Note: the PDK is modified. The flow below ran on IHP SG13G2 with a modified .lib file, in which the cells' delays, pin capacitances and power were randomly rescaled. The results are therefore not those of the original IHP SG13G2. The other PDK files (.lef, .gds, wire RC) are unchanged.

### config.mk
export PLATFORM = ihp-sg13g2
export DESIGN_NAME = o_feature_writeback
export DESIGN_NICKNAME = d
export VERILOG_FILES = /design/src/rtl/o_feature_writeback_pkg.sv /design/src/rtl/o_feature_writeback_lane_packer.sv /design/src/rtl/o_feature_writeback.sv
export SDC_FILE = /design/constraint.sdc
export NUM_CORES = 1
export LEC_CHECK = 0
export BUFFER_PORTS_ARGS = -buffer_cell sg13g2_buf_4
export CORE_AREA = 18 18 175 178
export DETAILED_ROUTE_END_ITERATION = 10
export DIE_AREA = 0 0 193 196
export LIB_FILES = /design/modified/sg13g2_stdcell_typ_1p20V_25C.lib
export PLACE_DENSITY = 0.88
export REMOVE_ABC_BUFFERS = 1
export SLEW_MARGIN = 20
export SYNTH_ARGS = -nofsm -noshare
export SYNTH_HDL_FRONTEND = slang
export SYNTH_SLANG_ARGS = --single-unit
### constraint.sdc
create_clock -name clk -period 1.1 [get_ports clk]
set_input_delay 0.11 -clock clk [delete_from_list [all_inputs] [get_ports clk]]
set_output_delay 0.11 -clock clk [all_outputs]
set_load 0.02 [all_outputs]
### src/rtl/o_feature_writeback_pkg.sv
// Shared defaults and FSM state encoding for the feature writeback path.
package o_feature_writeback_pkg;

  localparam int FEATURE_WIDTH_DEF  = 16;
  localparam int SCALER_WIDTH_DEF   = 16;
  localparam int DATA_BUS_WIDTH_DEF = 128;
  localparam int ADDR_WIDTH_DEF     = 16;

  typedef enum logic [1:0] {
    WB_IDLE  = 2'd0,
    WB_PACK  = 2'd1,
    WB_WRITE = 2'd2,
    WB_DONE  = 2'd3
  } wb_state_e;

endpackage

### src/rtl/o_feature_writeback_lane_packer.sv
// Packs LANES scaled words into one bus word, lane 0 in the low bits.
// Updates in the accepting cycle; full_o flags acceptance of the last lane (combinational).
module wb_lane_packer #(
  parameter int OW    = 32,
  parameter int LANES = 4
) (
  input  logic               clk,
  input  logic               rst,
  input  logic               clear_i,
  input  logic               accept_i,
  input  logic [OW-1:0]      word_i,
  output logic [LANES*OW-1:0] pack_o,
  output logic               full_o
);

  localparam int LW = (LANES > 1) ? $clog2(LANES) : 1;

  logic [LW-1:0]         lane_q;
  logic [LANES*OW-1:0]   pack_q;
  logic                  last_lane;

  assign last_lane = (lane_q == LW'(LANES - 1));
  assign full_o    = accept_i && last_lane;
  assign pack_o    = pack_q;

  always_ff @(posedge clk or negedge rst) begin
    if (!rst) begin
      lane_q <= '0;
      pack_q <= '0;
    end else if (clear_i) begin
      lane_q <= '0;
    end else if (accept_i) begin
      pack_q[int'(lane_q)*OW +: OW] <= word_i;
      lane_q <= last_lane ? '0 : lane_q + 1'b1;
    end
  end

endmodule

### src/rtl/o_feature_writeback.sv
// Writes packed CLP results to sequential external addresses; optional WB_PERF_CNT_EN adds a beat counter.
// Write request 1 cycle after last lane; holds data/address while o_mem_ready is low.
module o_feature_writeback
  import o_feature_writeback_pkg::*;
#(
  parameter int FEATURE_WIDTH  = FEATURE_WIDTH_DEF,
  parameter int SCALER_WIDTH   = SCALER_WIDTH_DEF,
  parameter int DATA_BUS_WIDTH = DATA_BUS_WIDTH_DEF,
  parameter int ADDR_WIDTH     = ADDR_WIDTH_DEF,
  localparam int OW            = FEATURE_WIDTH + SCALER_WIDTH,
  localparam int LANES         = DATA_BUS_WIDTH / OW
) (
  input  logic                      clk,
  input  logic                      rst,
  input  logic                      wb_enable,
  input  logic [ADDR_WIDTH-1:0]     dst_addr,
  input  logic [7:0]                wb_count,
  input  logic                      feature_valid,
  input  logic [OW-1:0]             scaled_feature,
  output logic                      feature_ready,
  output logic [DATA_BUS_WIDTH-1:0] o_data_bus_port,
  output logic [ADDR_WIDTH-1:0]     o_feature_addr,
  output logic                      o_feature_wr_en,
  input  logic                      o_mem_ready,
  output logic                      busy,
  output logic                      wb_done
`ifdef WB_PERF_CNT_EN
  ,
  output logic [15:0]               wb_beat_total
`endif
);

  wb_state_e               state_q, state_d;
  logic [ADDR_WIDTH-1:0]   addr_q, addr_d;
  logic [7:0]              beats_q, beats_d;
  logic                    wb_done_q;
  logic                    pack_clear;
  logic                    pack_accept;
  logic                    pack_full;
  logic                    beat_acc;
  logic [LANES*OW-1:0]     pack_dat;

  assign pack_accept = feature_ready && feature_valid;

  wb_lane_packer #(
    .OW    (OW),
    .LANES (LANES)
  ) u_packer (
    .clk      (clk),
    .rst      (rst),
    .clear_i  (pack_clear),
    .accept_i (pack_accept),
    .word_i   (scaled_feature),
    .pack_o   (pack_dat),
    .full_o   (pack_full)
  );

  always_comb begin
    state_d         = state_q;
    addr_d          = addr_q;
    beats_d         = beats_q;
    pack_clear      = 1'b0;
    feature_ready   = 1'b0;
    o_feature_wr_en = 1'b0;
    o_data_bus_port = '0;
    o_feature_addr  = '0;
    beat_acc        = 1'b0;
    case (state_q)
      WB_IDLE: begin
        // The done-pulse cycle still counts as busy, so a start there is dropped.
        if (wb_enable && !wb_done_q) begin
          addr_d     = dst_addr;
          beats_d    = wb_count;
          pack_clear = 1'b1;
          state_d    = (wb_count != 8'd0) ? WB_PACK : WB_DONE;
        end
      end
      WB_PACK: begin
        feature_ready = 1'b1;
        if (pack_full) state_d = WB_WRITE;
      end
      WB_WRITE: begin
        o_feature_wr_en = 1'b1;
        o_data_bus_port = DATA_BUS_WIDTH'(pack_dat);
        o_feature_addr  = addr_q;
        if (o_mem_ready) begin
          beat_acc = 1'b1;
          addr_d   = addr_q + 1'b1;
          beats_d  = beats_q - 8'd1;
          state_d  = (beats_q == 8'd1) ? WB_DONE : WB_PACK;
        end
      end
      WB_DONE: state_d = WB_IDLE;
      default: state_d = WB_IDLE;
    endcase
  end

  always_ff @(posedge clk or negedge rst) begin
    if (!rst) begin
      state_q   <= WB_IDLE;
      addr_q    <= '0;
      beats_q   <= '0;
      wb_done_q <= 1'b0;
    end else begin
      state_q   <= state_d;
      addr_q    <= addr_d;
      beats_q   <= beats_d;
      wb_done_q <= (state_q == WB_DONE);
    end
  end

  assign wb_done = wb_done_q;
  assign busy    = (state_q != WB_IDLE) || wb_done_q;

`ifdef WB_PERF_CNT_EN
  logic [15:0] beat_total_q;

  always_ff @(posedge clk or negedge rst) begin
    if (!rst) begin
      beat_total_q <= '0;
    end else if (beat_acc && (beat_total_q != 16'hFFFF)) begin
      beat_total_q <= beat_total_q + 16'd1;
    end
  end

  assign wb_beat_total = beat_total_q;
`endif

endmodule

### ihp-sg13g2_excerpts/config.mk
# Excerpt of ihp-sg13g2/config.mk
# A value set with ?= is a default, which the design's own settings replace.
export DONT_USE_CELLS += \
sg13g2_lgcp_1 \
sg13g2_sighold \
sg13g2_slgcp_1 \
sg13g2_dfrbp_2
export IO_PLACER_V ?= Metal2
export IO_PLACER_H ?= Metal3
export CORE_MARGIN ?= 17.5
export PLACE_DENSITY ?= 0.65
export MIN_ROUTING_LAYER    ?= Metal2
export MAX_ROUTING_LAYER    ?= Metal5
### ihp-sg13g2_excerpts/tech.lef
# Excerpt of ihp-sg13g2/lef/sg13g2_tech.lef
LAYER Metal1
  TYPE ROUTING ;
  DIRECTION HORIZONTAL ;
  PITCH 0.42 ;
  WIDTH 0.16 ;
END Metal1
LAYER Metal2
  TYPE ROUTING ;
  DIRECTION VERTICAL ;
  PITCH 0.48 ;
  WIDTH 0.20 ;
END Metal2
LAYER Metal3
  TYPE ROUTING ;
  DIRECTION HORIZONTAL ;
  PITCH 0.42 ;
  WIDTH 0.20 ;
END Metal3
LAYER Metal4
  TYPE ROUTING ;
  DIRECTION VERTICAL ;
  PITCH 0.48 ;
  WIDTH 0.20 ;
END Metal4
LAYER Metal5
  TYPE ROUTING ;
  DIRECTION HORIZONTAL ;
  PITCH 0.42 ;
  WIDTH 0.20 ;
END Metal5
# Excerpt of ihp-sg13g2/lef/sg13g2_stdcell.lef
SITE CoreSite
  CLASS CORE ;
  SIZE 0.48 BY 3.78 ;
END CoreSite
### ihp-sg13g2_excerpts/setRC.tcl
# Excerpt of ihp-sg13g2/setRC.tcl
# kohm/um and pF/um, for estimates until the routed wires are extracted.
set_layer_rc -layer Metal2 -resistance 2.53519E-03 -capacitance 1.69121E-04
set_layer_rc -layer Metal3 -resistance 1.54329E-03 -capacitance 1.82832E-04
set_layer_rc -layer Metal4 -resistance 6.31424E-04 -capacitance 1.66454E-04
set_layer_rc -layer Metal5 -resistance 6.84051E-04 -capacitance 8.57431E-05
set_wire_rc -signal -resistance 2.07259E-03 -capacitance 1.73072E-04
set_wire_rc -clock -resistance 2.48603E-03 -capacitance 1.44812E-04
### ihp-sg13g2_excerpts/modified/cells.lib
/* modified .lib (not the original values) */
/* Excerpt of the modified library that the flow read. Cells: for some kinds of gate, the type with
   the most instances after synthesis. It also covers part of the worst setup path after synthesis.
   Some of that path's arcs have their delay table, with only the index points near the path's slews
   and loads. Where several tables fit an arc's edges, the slowest sets its delay; tables that set
   no delay on this path are left out. The other tables are samples, cut to their first index
   points. Other cells, attributes and tables are omitted. */
/* /design/modified/sg13g2_stdcell_typ_1p20V_25C.lib (modified) */
library (sg13g2_stdcell_typ_1p20V_25C) {
  delay_model : table_lookup;
  capacitive_load_unit (1,pf);
  leakage_power_unit : "1pW";
  time_unit : "1ns";
  voltage_unit : "1V";
  nom_voltage : 1.2;
  power_lut_template (POWER_7x7ds1) {
    variable_1 : input_transition_time;
    variable_2 : total_output_net_capacitance;
  }
  lu_table_template (TIMING_DELAY_7x7ds1) {
    variable_1 : input_net_transition;
    variable_2 : total_output_net_capacitance;
  }
  power_lut_template (passive_POWER_7x1ds1) {
    variable_1 : input_transition_time;
  }
  cell (sg13g2_a22oi_1) {
    area : 10.8486;
    cell_leakage_power : 144.42;
    pin (Y) {
      direction : "output";
      function : "!((A1*A2)+(B1*B2))";
      max_capacitance : 0.3;
      timing () {
        related_pin : "A1";
        timing_sense : negative_unate;
        timing_type : combinational;
        cell_rise (TIMING_DELAY_7x7ds1) {
          index_1 ("0.0186, 0.0966");
          index_2 ("0.001, 0.0234");
          values ( \
            "0.0405565, 0.139162", \
            "0.061521, 0.164142" \
          );
        }
      }
    }
    pin (A1) {
      direction : "input";
      capacitance : 0.0022346;
    }
    pin (A2) {
      direction : "input";
      capacitance : 0.0022289;
    }
    pin (B1) {
      direction : "input";
      capacitance : 0.00218727;
    }
    pin (B2) {
      direction : "input";
      capacitance : 0.00217108;
    }
  }
  cell (sg13g2_and2_1) {
    area : 9.072;
    cell_leakage_power : 165.132;
    pin (X) {
      direction : "output";
      function : "(A*B)";
      max_capacitance : 0.3;
      timing () {
        related_pin : "A";
        timing_sense : positive_unate;
        timing_type : combinational;
        cell_rise (TIMING_DELAY_7x7ds1) {
          index_1 ("0.0186, 0.0966, 0.174");
          index_2 ("0.001, 0.0234");
          values ( \
            "0.0371266, 0.0756459", \
            "0.0551528, 0.0942172", \
            "0.0669822, 0.106509" \
          );
        }
      }
      internal_power () {
        related_pin : "B";
        rise_power (POWER_7x7ds1) {
          index_1 ("0.0186, 0.0966");
          index_2 ("0.001, 0.0234");
          values ( \
            "0.00635702, 0.00668444", \
            "0.00615646, 0.00644956" \
          );
        }
      }
    }
    pin (A) {
      direction : "input";
      capacitance : 0.00216118;
    }
    pin (B) {
      direction : "input";
      capacitance : 0.0021557;
    }
  }
  cell (sg13g2_buf_16) {
    area : 45.36;
    pin (X) {
      direction : "output";
      function : "A";
      max_capacitance : 4.8;
      timing () {
        related_pin : "A";
        timing_sense : positive_unate;
        timing_type : combinational;
        cell_fall (TIMING_DELAY_7x7ds1) {
          index_1 ("0.0186, 0.0966, 0.174");
          index_2 ("0.001, 0.3744");
          values ( \
            "0.0593355, 0.121786", \
            "0.0941476, 0.157815", \
            "0.117261, 0.182848" \
          );
        }
      }
    }
    pin (A) {
      direction : "input";
      capacitance : 0.0122759;
    }
  }
  cell (sg13g2_buf_8) {
    area : 23.5872;
    cell_leakage_power : 574.933;
    pin (X) {
      direction : "output";
      function : "A";
      max_capacitance : 2.4;
      timing () {
        related_pin : "A";
        timing_sense : positive_unate;
        timing_type : combinational;
        cell_rise (TIMING_DELAY_7x7ds1) {
          index_1 ("0.0186, 0.0966");
          index_2 ("0.001, 0.1872");
          values ( \
            "0.0525182, 0.120988", \
            "0.0880578, 0.157633" \
          );
        }
      }
    }
    pin (A) {
      direction : "input";
      capacitance : 0.00616736;
    }
  }
  cell (sg13g2_dfrbpq_1) {
    area : 48.9888;
    cell_leakage_power : 525.831;
    pin (Q) {
      direction : "output";
      function : "IQ";
      max_capacitance : 0.3;
      timing () {
        related_pin : "CLK";
        timing_sense : non_unate;
        timing_type : rising_edge;
        cell_fall (TIMING_DELAY_7x7ds1) {
          index_1 ("0.0186, 0.0966");
          index_2 ("0.001, 0.0234, 0.039");
          values ( \
            "0.112628, 0.152656, 0.177924", \
            "0.140083, 0.180203, 0.20557" \
          );
        }
      }
    }
    pin (CLK) {
      direction : "input";
      capacitance : 0.00193878;
      internal_power () {
        rise_power (passive_POWER_7x1ds1) {
          index_1 ("0.0186, 0.0966, 0.174");
          values ( \
            "0.00916884, 0.00884821, 0.00887013" \
          );
        }
      }
    }
    pin (D) {
      direction : "input";
      capacitance : 0.000993734;
    }
    pin (RESET_B) {
      direction : "input";
      capacitance : 0.00356066;
    }
    ff (IQ,IQN) {
      clear : "RESET_B'";
      clocked_on : "CLK";
      next_state : "D";
    }
  }
  cell (sg13g2_inv_1) {
    area : 5.4432;
    cell_leakage_power : 53.5527;
    pin (Y) {
      direction : "output";
      function : "!(A)";
      max_capacitance : 0.3;
      timing () {
        related_pin : "A";
        timing_sense : negative_unate;
        timing_type : combinational;
        cell_rise (TIMING_DELAY_7x7ds1) {
          index_1 ("0.0186, 0.0966, 0.174");
          index_2 ("0.001, 0.0234");
          values ( \
            "0.0125445, 0.0517871", \
            "0.0242984, 0.0777012", \
            "0.0301702, 0.0982283" \
          );
        }
      }
    }
    pin (A) {
      direction : "input";
      capacitance : 0.00283878;
    }
  }
  cell (sg13g2_mux2_1) {
    area : 18.144;
    cell_leakage_power : 229.095;
    pin (X) {
      direction : "output";
      function : "(!S*A0)+(S*A1)";
      max_capacitance : 0.3;
      internal_power () {
        related_pin : "S";
        rise_power (POWER_7x7ds1) {
          index_1 ("0.0186, 0.0966");
          index_2 ("0.001, 0.0234");
          values ( \
            "0.00889523, 0.00926822", \
            "0.00880572, 0.0091598" \
          );
        }
      }
    }
    pin (A0) {
      direction : "input";
      capacitance : 0.00247469;
    }
    pin (A1) {
      direction : "input";
      capacitance : 0.0025673;
    }
    pin (S) {
      direction : "input";
      capacitance : 0.00449478;
    }
  }
  cell (sg13g2_mux2_2) {
    area : 19.9584;
    pin (X) {
      direction : "output";
      function : "(!S*A0)+(S*A1)";
      max_capacitance : 0.6;
      timing () {
        related_pin : "S";
        timing_sense : negative_unate;
        timing_type : combinational;
        when : "(A0 * !A1)";
        cell_fall (TIMING_DELAY_7x7ds1) {
          index_1 ("0.0186, 0.0966");
          index_2 ("0.001, 0.0468");
          values ( \
            "0.129568, 0.193229", \
            "0.156587, 0.220452" \
          );
        }
      }
    }
    pin (A0) {
      direction : "input";
      capacitance : 0.00246715;
    }
    pin (A1) {
      direction : "input";
      capacitance : 0.00255899;
    }
    pin (S) {
      direction : "input";
      capacitance : 0.00448754;
    }
  }
  cell (sg13g2_nand3_1) {
    area : 9.072;
    cell_leakage_power : 69.7478;
    pin (Y) {
      direction : "output";
      function : "!(A*B*C)";
      max_capacitance : 0.3;
      timing () {
        related_pin : "C";
        timing_sense : negative_unate;
        timing_type : combinational;
        cell_fall (TIMING_DELAY_7x7ds1) {
          index_1 ("0.0186, 0.0966");
          index_2 ("0.001, 0.0234");
          values ( \
            "0.0394343, 0.132834", \
            "0.0571961, 0.154396" \
          );
        }
      }
    }
    pin (A) {
      direction : "input";
      capacitance : 0.0025342;
    }
    pin (B) {
      direction : "input";
      capacitance : 0.00264835;
    }
    pin (C) {
      direction : "input";
      capacitance : 0.00262167;
    }
  }
  cell (sg13g2_nor2_1) {
    area : 7.2576;
    cell_leakage_power : 100.337;
    pin (Y) {
      direction : "output";
      function : "!(A+B)";
      max_capacitance : 0.3;
    }
    pin (A) {
      direction : "input";
      capacitance : 0.00261498;
    }
    pin (B) {
      direction : "input";
      capacitance : 0.00251039;
    }
  }
  cell (sg13g2_nor2_2) {
    area : 10.8864;
    pin (Y) {
      direction : "output";
      function : "!(A+B)";
      max_capacitance : 0.3;
      timing () {
        related_pin : "B";
        timing_sense : negative_unate;
        timing_type : combinational;
        cell_rise (TIMING_DELAY_7x7ds1) {
          index_1 ("0.0186, 0.0966");
          index_2 ("0.001, 0.0234");
          values ( \
            "0.021432, 0.0685289", \
            "0.0355936, 0.091937" \
          );
        }
      }
    }
    pin (A) {
      direction : "input";
      capacitance : 0.00499086;
    }
    pin (B) {
      direction : "input";
      capacitance : 0.00481972;
    }
  }
  cell (sg13g2_o21ai_1) {
    area : 9.072;
    cell_leakage_power : 92.4472;
    pin (Y) {
      direction : "output";
      function : "!((A1+A2)*B1)";
      max_capacitance : 0.3;
      timing () {
        related_pin : "A1";
        timing_sense : negative_unate;
        timing_type : combinational;
        cell_rise (TIMING_DELAY_7x7ds1) {
          index_1 ("0.0186, 0.0966, 0.174");
          index_2 ("0.001, 0.0234, 0.039");
          values ( \
            "0.0380997, 0.127467, 0.188661", \
            "0.0543485, 0.145938, 0.207293", \
            "0.0649139, 0.161746, 0.223325" \
          );
        }
      }
    }
    pin (A1) {
      direction : "input";
      capacitance : 0.00340527;
    }
    pin (A2) {
      direction : "input";
      capacitance : 0.00337401;
    }
    pin (B1) {
      direction : "input";
      capacitance : 0.00324173;
    }
  }
  cell (sg13g2_or2_1) {
    area : 9.072;
    cell_leakage_power : 108.001;
    pin (X) {
      direction : "output";
      function : "(A+B)";
      max_capacitance : 0.3;
      timing () {
        related_pin : "A";
        timing_sense : positive_unate;
        timing_type : combinational;
        cell_rise (TIMING_DELAY_7x7ds1) {
          index_1 ("0.0186, 0.0966, 0.174");
          index_2 ("0.001, 0.0234, 0.039");
          values ( \
            "0.0332564, 0.0721812, 0.0978067", \
            "0.0551829, 0.0944165, 0.120073", \
            "0.0693232, 0.10907, 0.134702" \
          );
        }
      }
    }
    pin (A) {
      direction : "input";
      capacitance : 0.00182687;
    }
    pin (B) {
      direction : "input";
      capacitance : 0.00169987;
    }
  }
}
# results with the modified .lib
# Yosys cells after proc, flatten, opt, wreduce, memory -nomap -nowiden
# Cells that the tools add are included.
[totals] wordCells=56 inputBits=61 output_inout_bits=148 register_bits=157
[classes] n_bitwise=1 eq_ne=8 reduce_logical=13 mux=22 addsub=4 shift=2
[op_table] cell="128-bit bitwise mux" count=1
[op_table] cell="128-bit two-way mux" count=1
[op_table] cell="32-bit by 33-bit variable shift with 128-bit output, first input constant" count=1
[op_table] cell="32-bit by 33-bit variable part select with 128-bit output" count=1
[op_table] cell="16-bit two-way mux" count=3
[op_table] cell="7-bit negator with 33-bit output" count=1
[op_table] cell="16-bit one-hot mux with 2 select lines" count=1
[op_table] cell="16-bit by 1-bit adder with 16-bit output, second input constant" count=1
[op_table] cell="2-bit two-way mux" count=8
[op_table] cell="8-bit two-way mux" count=2
[op_table] cell="8-bit one-hot mux with 2 select lines" count=1
[op_table] cell="8-bit by 1-bit == test with 1-bit output, second input constant" count=1
[op_table] cell="2-bit one-hot mux with 4 select lines" count=1
[op_table] cell="8-bit nonzero test" count=1
[op_table] cell="8-bit by 1-bit subtractor with 8-bit output, second input constant" count=1
[op_table] cell="2-bit == test, second input constant" count=3
[op_table] cell="2-bit != test, second input constant" count=3
[op_table] cell="3-bit AND reduction" count=2
[op_table] cell="2-bit nonzero test" count=3
[op_table] cell="1-bit two-way mux" count=4
[op_table] cell="1-bit logical AND" count=3
[op_table] cell="2-bit by 1-bit adder with 2-bit output, second input constant" count=1
[op_table] cell="2-bit by 1-bit == test with 1-bit output, second input constant" count=1
[op_table] cell="2-bit logical NOT" count=1
[op_table] cell="4 further kinds" count=4

# Logic depth before layout (Yosys ltp)
[depth] depth_word=6 depth_mapped=8 ltp_nobuf=5

# Cells and area by module
# Synthesis repeated with hierarchy kept, for this count alone.
[hier_totals] hier_cells=660 area_unflattened_um2=13809.1
[by_module_without_submodules] mod="wb_lane_packer" cells_per_inst=286 n_inst=1 area_per_inst_um2=9280.7
[by_module_without_submodules] mod="o_feature_writeback" cells_per_inst=374 n_inst=1 area_per_inst_um2=4528.5

# Worst setup path after synthesis
# Ideal clock, no wire load.
[synth_path] path_kind="register to register" from="register state_q[1]" to="register u_packer.pack_q[101], in the netlist u_packer.pack_o[101]" stages_incl_launch_ff=8 path_slack_ns=0.328 required_ns=1.012 path_buffers=3 period_less_slack_ns=0.772 t_arrival_ns=0.685 path_cell_list="dfrbpq_1 -> buf_16 -> nor2b_2 -> nand3_1 -> nor2_2 -> buf_8 -> buf_16 -> mux2_2"
[synth_between] elab_chain_cells=4 elab_cells_between_ends=7 cone_classes="eq/ne: 1; mux: 2; bitwise: 1; reduce/logical: 3"
[synth_lines] element="from (decl)" line_no="o_feature_writeback.sv:33" rtl="wb_state_e state_q, state_d;"
[synth_lines] element="from (signal assigned)" line_no="o_feature_writeback.sv:105" rtl="state_q <= state_d;"
[synth_lines] element="2-bit by 1-bit == test with 1-bit output" line_no="o_feature_writeback.sv:68" rtl="case (state_q)"
[synth_lines] element="1-bit two-way mux" line_no="o_feature_writeback.sv:68"
[synth_lines] element="named net feature_ready" line_no="o_feature_writeback.sv:20" rtl="output logic feature_ready,"
[synth_lines] element="1-bit logical AND" line_no="o_feature_writeback.sv:43" rtl="assign pack_accept = feature_ready && feature_valid;"
[synth_lines] element="2-bit AND reduction (no source line)"
[synth_lines] element="to (signal, indexed assignment)" line_no="o_feature_writeback_lane_packer.sv:33" rtl="pack_q[int'(lane_q)*OW +: OW] <= word_i;"
[synth_lines] element="to (decl)" line_no="o_feature_writeback_lane_packer.sv:19" rtl="logic [LANES*OW-1:0] pack_q;"
# The timed path passes the listed nets, and every way through them passes these cells.
# A chain may end at the register's enable or synchronous reset.

# Worst setup path in the final report
[layout_path] from="register state_q[0]" to="output o_data_bus_port[57]"
[layout_between] elab_chain_cells=2
[layout_lines] element="2-bit == test" line_no="o_feature_writeback.sv:68"
[layout_lines] element="128-bit two-way mux" line_no="o_feature_writeback.sv:68"
[layout_lines] element="to (decl)" line_no="o_feature_writeback.sv:21" rtl="output logic [DATA_BUS_WIDTH-1:0] o_data_bus_port,"
# No other way between the ends.

# The excerpt's cells in the synthesized netlist
[synth_cells_by_type] lib_cell="dfrbpq_1" count=157 total_area_um2=7691.2
[synth_cells_by_type] lib_cell="and2_1" count=139 total_area_um2=1261.0
[synth_cells_by_type] lib_cell="mux2_1" count=111 total_area_um2=2014.0
[synth_cells_by_type] lib_cell="nor2_1" count=31 total_area_um2=225.0
[synth_cells_by_type] lib_cell="o21ai_1" count=30 total_area_um2=272.2
[synth_cells_by_type] lib_cell="mux2_2" count=22 total_area_um2=439.1
[synth_cells_by_type] lib_cell="inv_1" count=21 total_area_um2=114.3
[synth_cells_by_type] lib_cell="buf_8" count=19 total_area_um2=448.2
[synth_cells_by_type] lib_cell="nand3_1" count=15 total_area_um2=136.1
[synth_cells_by_type] lib_cell="a22oi_1" count=10 total_area_um2=108.5
[synth_cells_by_type] lib_cell="buf_16" count=7 total_area_um2=317.5
[synth_cells_by_type] lib_cell="or2_1" count=4 total_area_um2=36.3
[synth_cells_by_type] lib_cell="nor2_2" count=3 total_area_um2=32.7
[synth_cells_by_type] lib_cell="types not in the excerpt (23)" count=116 total_area_um2=1224.7
[synth_cells_by_type] lib_cell="all cells" count=685 total_area_um2=14320.7

# Worst setup path after synthesis, arc by arc
# Ideal clock, no wire load.
[synth_path_start] path_kind="register to register" launch_clk_at_ns=0.0000
[synth_arcs] lib_cell="dfrbpq_1" arc="CLK -> Q" edges="rise -> fall" in_slew_ns=0.0000 load_cap_pF=0.0121 arc_delay_ns=0.1258
[synth_arcs] lib_cell="buf_16" arc="A -> X" edges="fall -> fall" in_slew_ns=0.0338 load_cap_pF=0.0239 arc_delay_ns=0.0699
[synth_arcs] lib_cell="nor2b_2" arc="A -> Y" edges="fall -> rise" in_slew_ns=0.0198 load_cap_pF=0.0256 arc_delay_ns=0.0720
[synth_arcs] lib_cell="nand3_1" arc="C -> Y" edges="rise -> fall" in_slew_ns=0.0844 load_cap_pF=0.0094 arc_delay_ns=0.0906
[synth_arcs] lib_cell="nor2_2" arc="B -> Y" edges="fall -> rise" in_slew_ns=0.0713 load_cap_pF=0.0063 arc_delay_ns=0.0436
[synth_arcs] lib_cell="buf_8" arc="A -> X" edges="rise -> rise" in_slew_ns=0.0367 load_cap_pF=0.0556 arc_delay_ns=0.0809
[synth_arcs] lib_cell="buf_16" arc="A -> X" edges="rise -> rise" in_slew_ns=0.0389 load_cap_pF=0.0453 arc_delay_ns=0.0701
[synth_arcs] lib_cell="mux2_2" arc="S -> X" edges="rise -> fall" in_slew_ns=0.0245 load_cap_pF=0.0010 arc_delay_ns=0.1316
[synth_path_end] t_arrival_ns=0.6846 required_ns=1.0122 path_slack_ns=0.3276

# results with the modified .lib
==> metrics.csv <==
stage;metric;value;unit
outcome;outcome;complete, but fails checks;
outcome;violations;max-fanout violations;
clock_tree;cts.reportedPaths.clkPinSlew;20;ps
die;coreArea;24800;sq um
layout;area_growth_syn_to_layout;38.7;%
sta;setup_ws;24.3;ps
global_routing;grt_pass1_wl;55600;microns
power;leakagePower;0.465;uW
route;drtIter0Drc;459;
sta;fin_crit_sh;97.8;%
layout;fillers;780;
sta;maxSlewViolCount;0;
power;powerDensity;1000;nW/um^2
worst_setup_path;path_cells;nand2b_2 > inv_4 > buf_8 > buf_8 > buf_8 > and2_1 > buf_4;
layout;layout-drive-gt1-share;32.8;%
place;portBuffers;208;
route;via_count;6914;
route;wirelength;39000;microns
logic_synthesis;synth_comb_area_leader;multiplexers;
layout;multi_input_area;5440;sq um
die;taps;0;
logic_synthesis;avgSynthCellArea;20.9;sq um
route;vias_per_cell;6.62;
logic_synthesis;postSynthCellCount;685;
sta;drv_fanout;1;
layout;final_nets;1104;
worst_setup_path;path_buf_inv;5;
layout;final_common_cell;buf_4;
logic_synthesis;synth_seq_cells;157;
worst_setup_path;cp_max_fo;8;
route;ant_nets;0;
worst_setup_path;cpPeakStageDelay;140;ps
sta;finalClockSkew;13.1;ps
logic_synthesis;yosysSeqAreaShare;53.7;%
logic_synthesis;syn-cell-area;14300;sq um
worst_setup_path;end_kind;output pin;
flow_run;drv_cap;0;
die;initial_utilization;57.6;%
sta;holdWs;15.4;ps
global_routing;antenna_found_initial;0;
worst_setup_path;cp_common_cell;buf_8;
worst_setup_path;critPathTopFamily;buffers and inverters;
clock_tree;cts-buffers-inserted;49;
route;dr.pass1.iters;5;
clock_tree;worstSkewPairLatency;310;ps
logic_synthesis;synth-compound-area-share;4.55;%
clock_tree;root_buffer;buf_8;
sta;max_freq;930;MHz
layout;mostFrequentLayoutCells;207 x buf_4, 155 x dfrbpq_1, 139 x and2_1, 111 x mux2_1, 59 x buf_1;
logic_synthesis;synthMuxAreaShare;17.1;%
place;gp_congestion;0.549;
logic_synthesis;synth_flop_cell;dfrbpq_1;
logic_synthesis;synthDistinctLibCells;36;
global_routing;grt_pass1_vias;6910;
global_routing;grt-ovfl-total;0;
sta;slew_headroom;90.4;%
clock_tree;cts.path.max_buffers;3;
worst_setup_path;start_kind;flop;
sta;tightest_slew;240;ps
global_routing;grt_max_degree;17;
logic_synthesis;synthXorXnorAreaFrac;0;%
min_path;hold_class;in -> reg;
sta;period_needed;1080;ps
die;rows;42;
worst_setup_path;worstPathRequired;990;ps
sta;rsz0062_at_grt;yes;
route;remaining_drc_errors;0;
sta;finalHoldViolations;0;
worst_setup_path;slowest_stage;dfrbpq_2;
place;dp_hpwl;23300;microns
worst_setup_path;worstSetupPathType;reg -> out;
die;ios;209;
layout;diodes;0;
clock_tree;cts.htree.levels;5;
route;wl_per_cell;37.3;microns
layout;seq_area;7690;sq um
sta;setup_violations;0;
logic_synthesis;yosys.area_share.simple;16.3;%
die;die_w;193;microns
worst_setup_path;cp_data_arrival_time;970;ps
logic_synthesis;yosys_warnings;1;
place;dp_slack;135;ps
clock_tree;clock-sinks;157;
global_routing;grtUsageTotal;13.0;%
die;die_y;196;microns
clock_tree;cts_tree;built;
power;ir_drop;5.29;mV
die;die_area;37800;sq um
where the power goes:
part	internal, uW	switching, uW
clock	3040	1680
sequential	9610	1390
combinational	2340	1840
cell usage after synthesis (all sizes together) (5+ instances only):
library cell,count,area share [%]
dfrbpq,157,54
and2,139,8.8
mux2,133,17
buf,59,7.4
nor2,34,1.8
o21ai,30,1.9
inv,22,0.85
nand3,15,0.95
nand2,11,0.56
nor4,11,1.1
a21oi,10,0.63
a22oi,10,0.76
nor3,9,0.62
a221oi,8,0.81
nand2b,7,0.52
nand4,6,0.46
a21o,5,0.44
or2,5,0.33
kinds of logic after synthesis:
logic type      count (synthesis)
flops                         157
compound gates                 63
mux                           133
buf+inv                        81
simple gates                  251
worst register-to-register path, stage by stage (launching register included):
cell      delay, ps
dfrbpq_2        140
buf_1            80
inv_1            40
nor4_2          100
buf_1           180
buf_1           190
mux2_1          180
worst paths after layout:
check	startpoint	to	slack, ps	depth (start not counted)
hold reg to reg	beats_q[4]	beats_q[4]	210	2
setup reg to reg	state_q[0]	u_packer.pack_o[11]	100	6
setup / recovery	state_q[0]	o_data_bus_port[57]	20	7
hold / removal	dst_addr[2]	addr_q[2]	20	4
min in group asynchronous	rst	addr_q[0]	100	2
max in group asynchronous	rst	u_packer.pack_o[25]	600	3
layer usage:
metal	vias to the layer above	wire length [microns]	track usage [%]	part of all wire [%]
Metal1	3191	-	-	-
Metal2	3375	20900	33.9	54
Metal3	338	15600	18.9	40
Metal4	10	2410	0.958	6.2
Metal5	-	57	0	0.15
per-stage QoR:
step / cell area, sq um / power (uW) / util [%] / instances / setup TNS [ps]
6_report: 19900 / 19900 / 80.0 / 1044 / 0
3_5_place_dp: 17100 / 14500 / 68.6 / 934 / 0
2_1_floorplan: 13300 / 13000 / - / 626 / -17130
5_1_grt: 19900 / 20700 / 80.0 / 1044 / -473
3_3_place_gp: 17100 / 14300 / 68.6 / 934 / 0
4_1_cts: 19700 / 19400 / 79.3 / 1040 / -2.38
cell type report:
class	instances	area share, %
Sequential cell	157	38.7
Multi-Input combinational cell	447	27.4
Timing Repair Buffer	366	25.5
Clock buffer	52	7.71
Inverter	22	0.630
state kept, by name, summed over array words and instances, names as in the netlist:
register         count
addr_q              16
u_packer.lane_q      2
u_packer.pack_o    128
beats_q              8
state_q              2
wb_done              1
what timing repair did:
action / 4_1_cts / 5_1_grt
hold endpoints to repair: 142 / 0
hold buffers: 53 / 0
setup buffers: 1 / 4
endpoints found under the setup margin: 124 / 87
gates resized for setup: 40 / 17
Note: power is estimated with default switching activity, not from simulation.
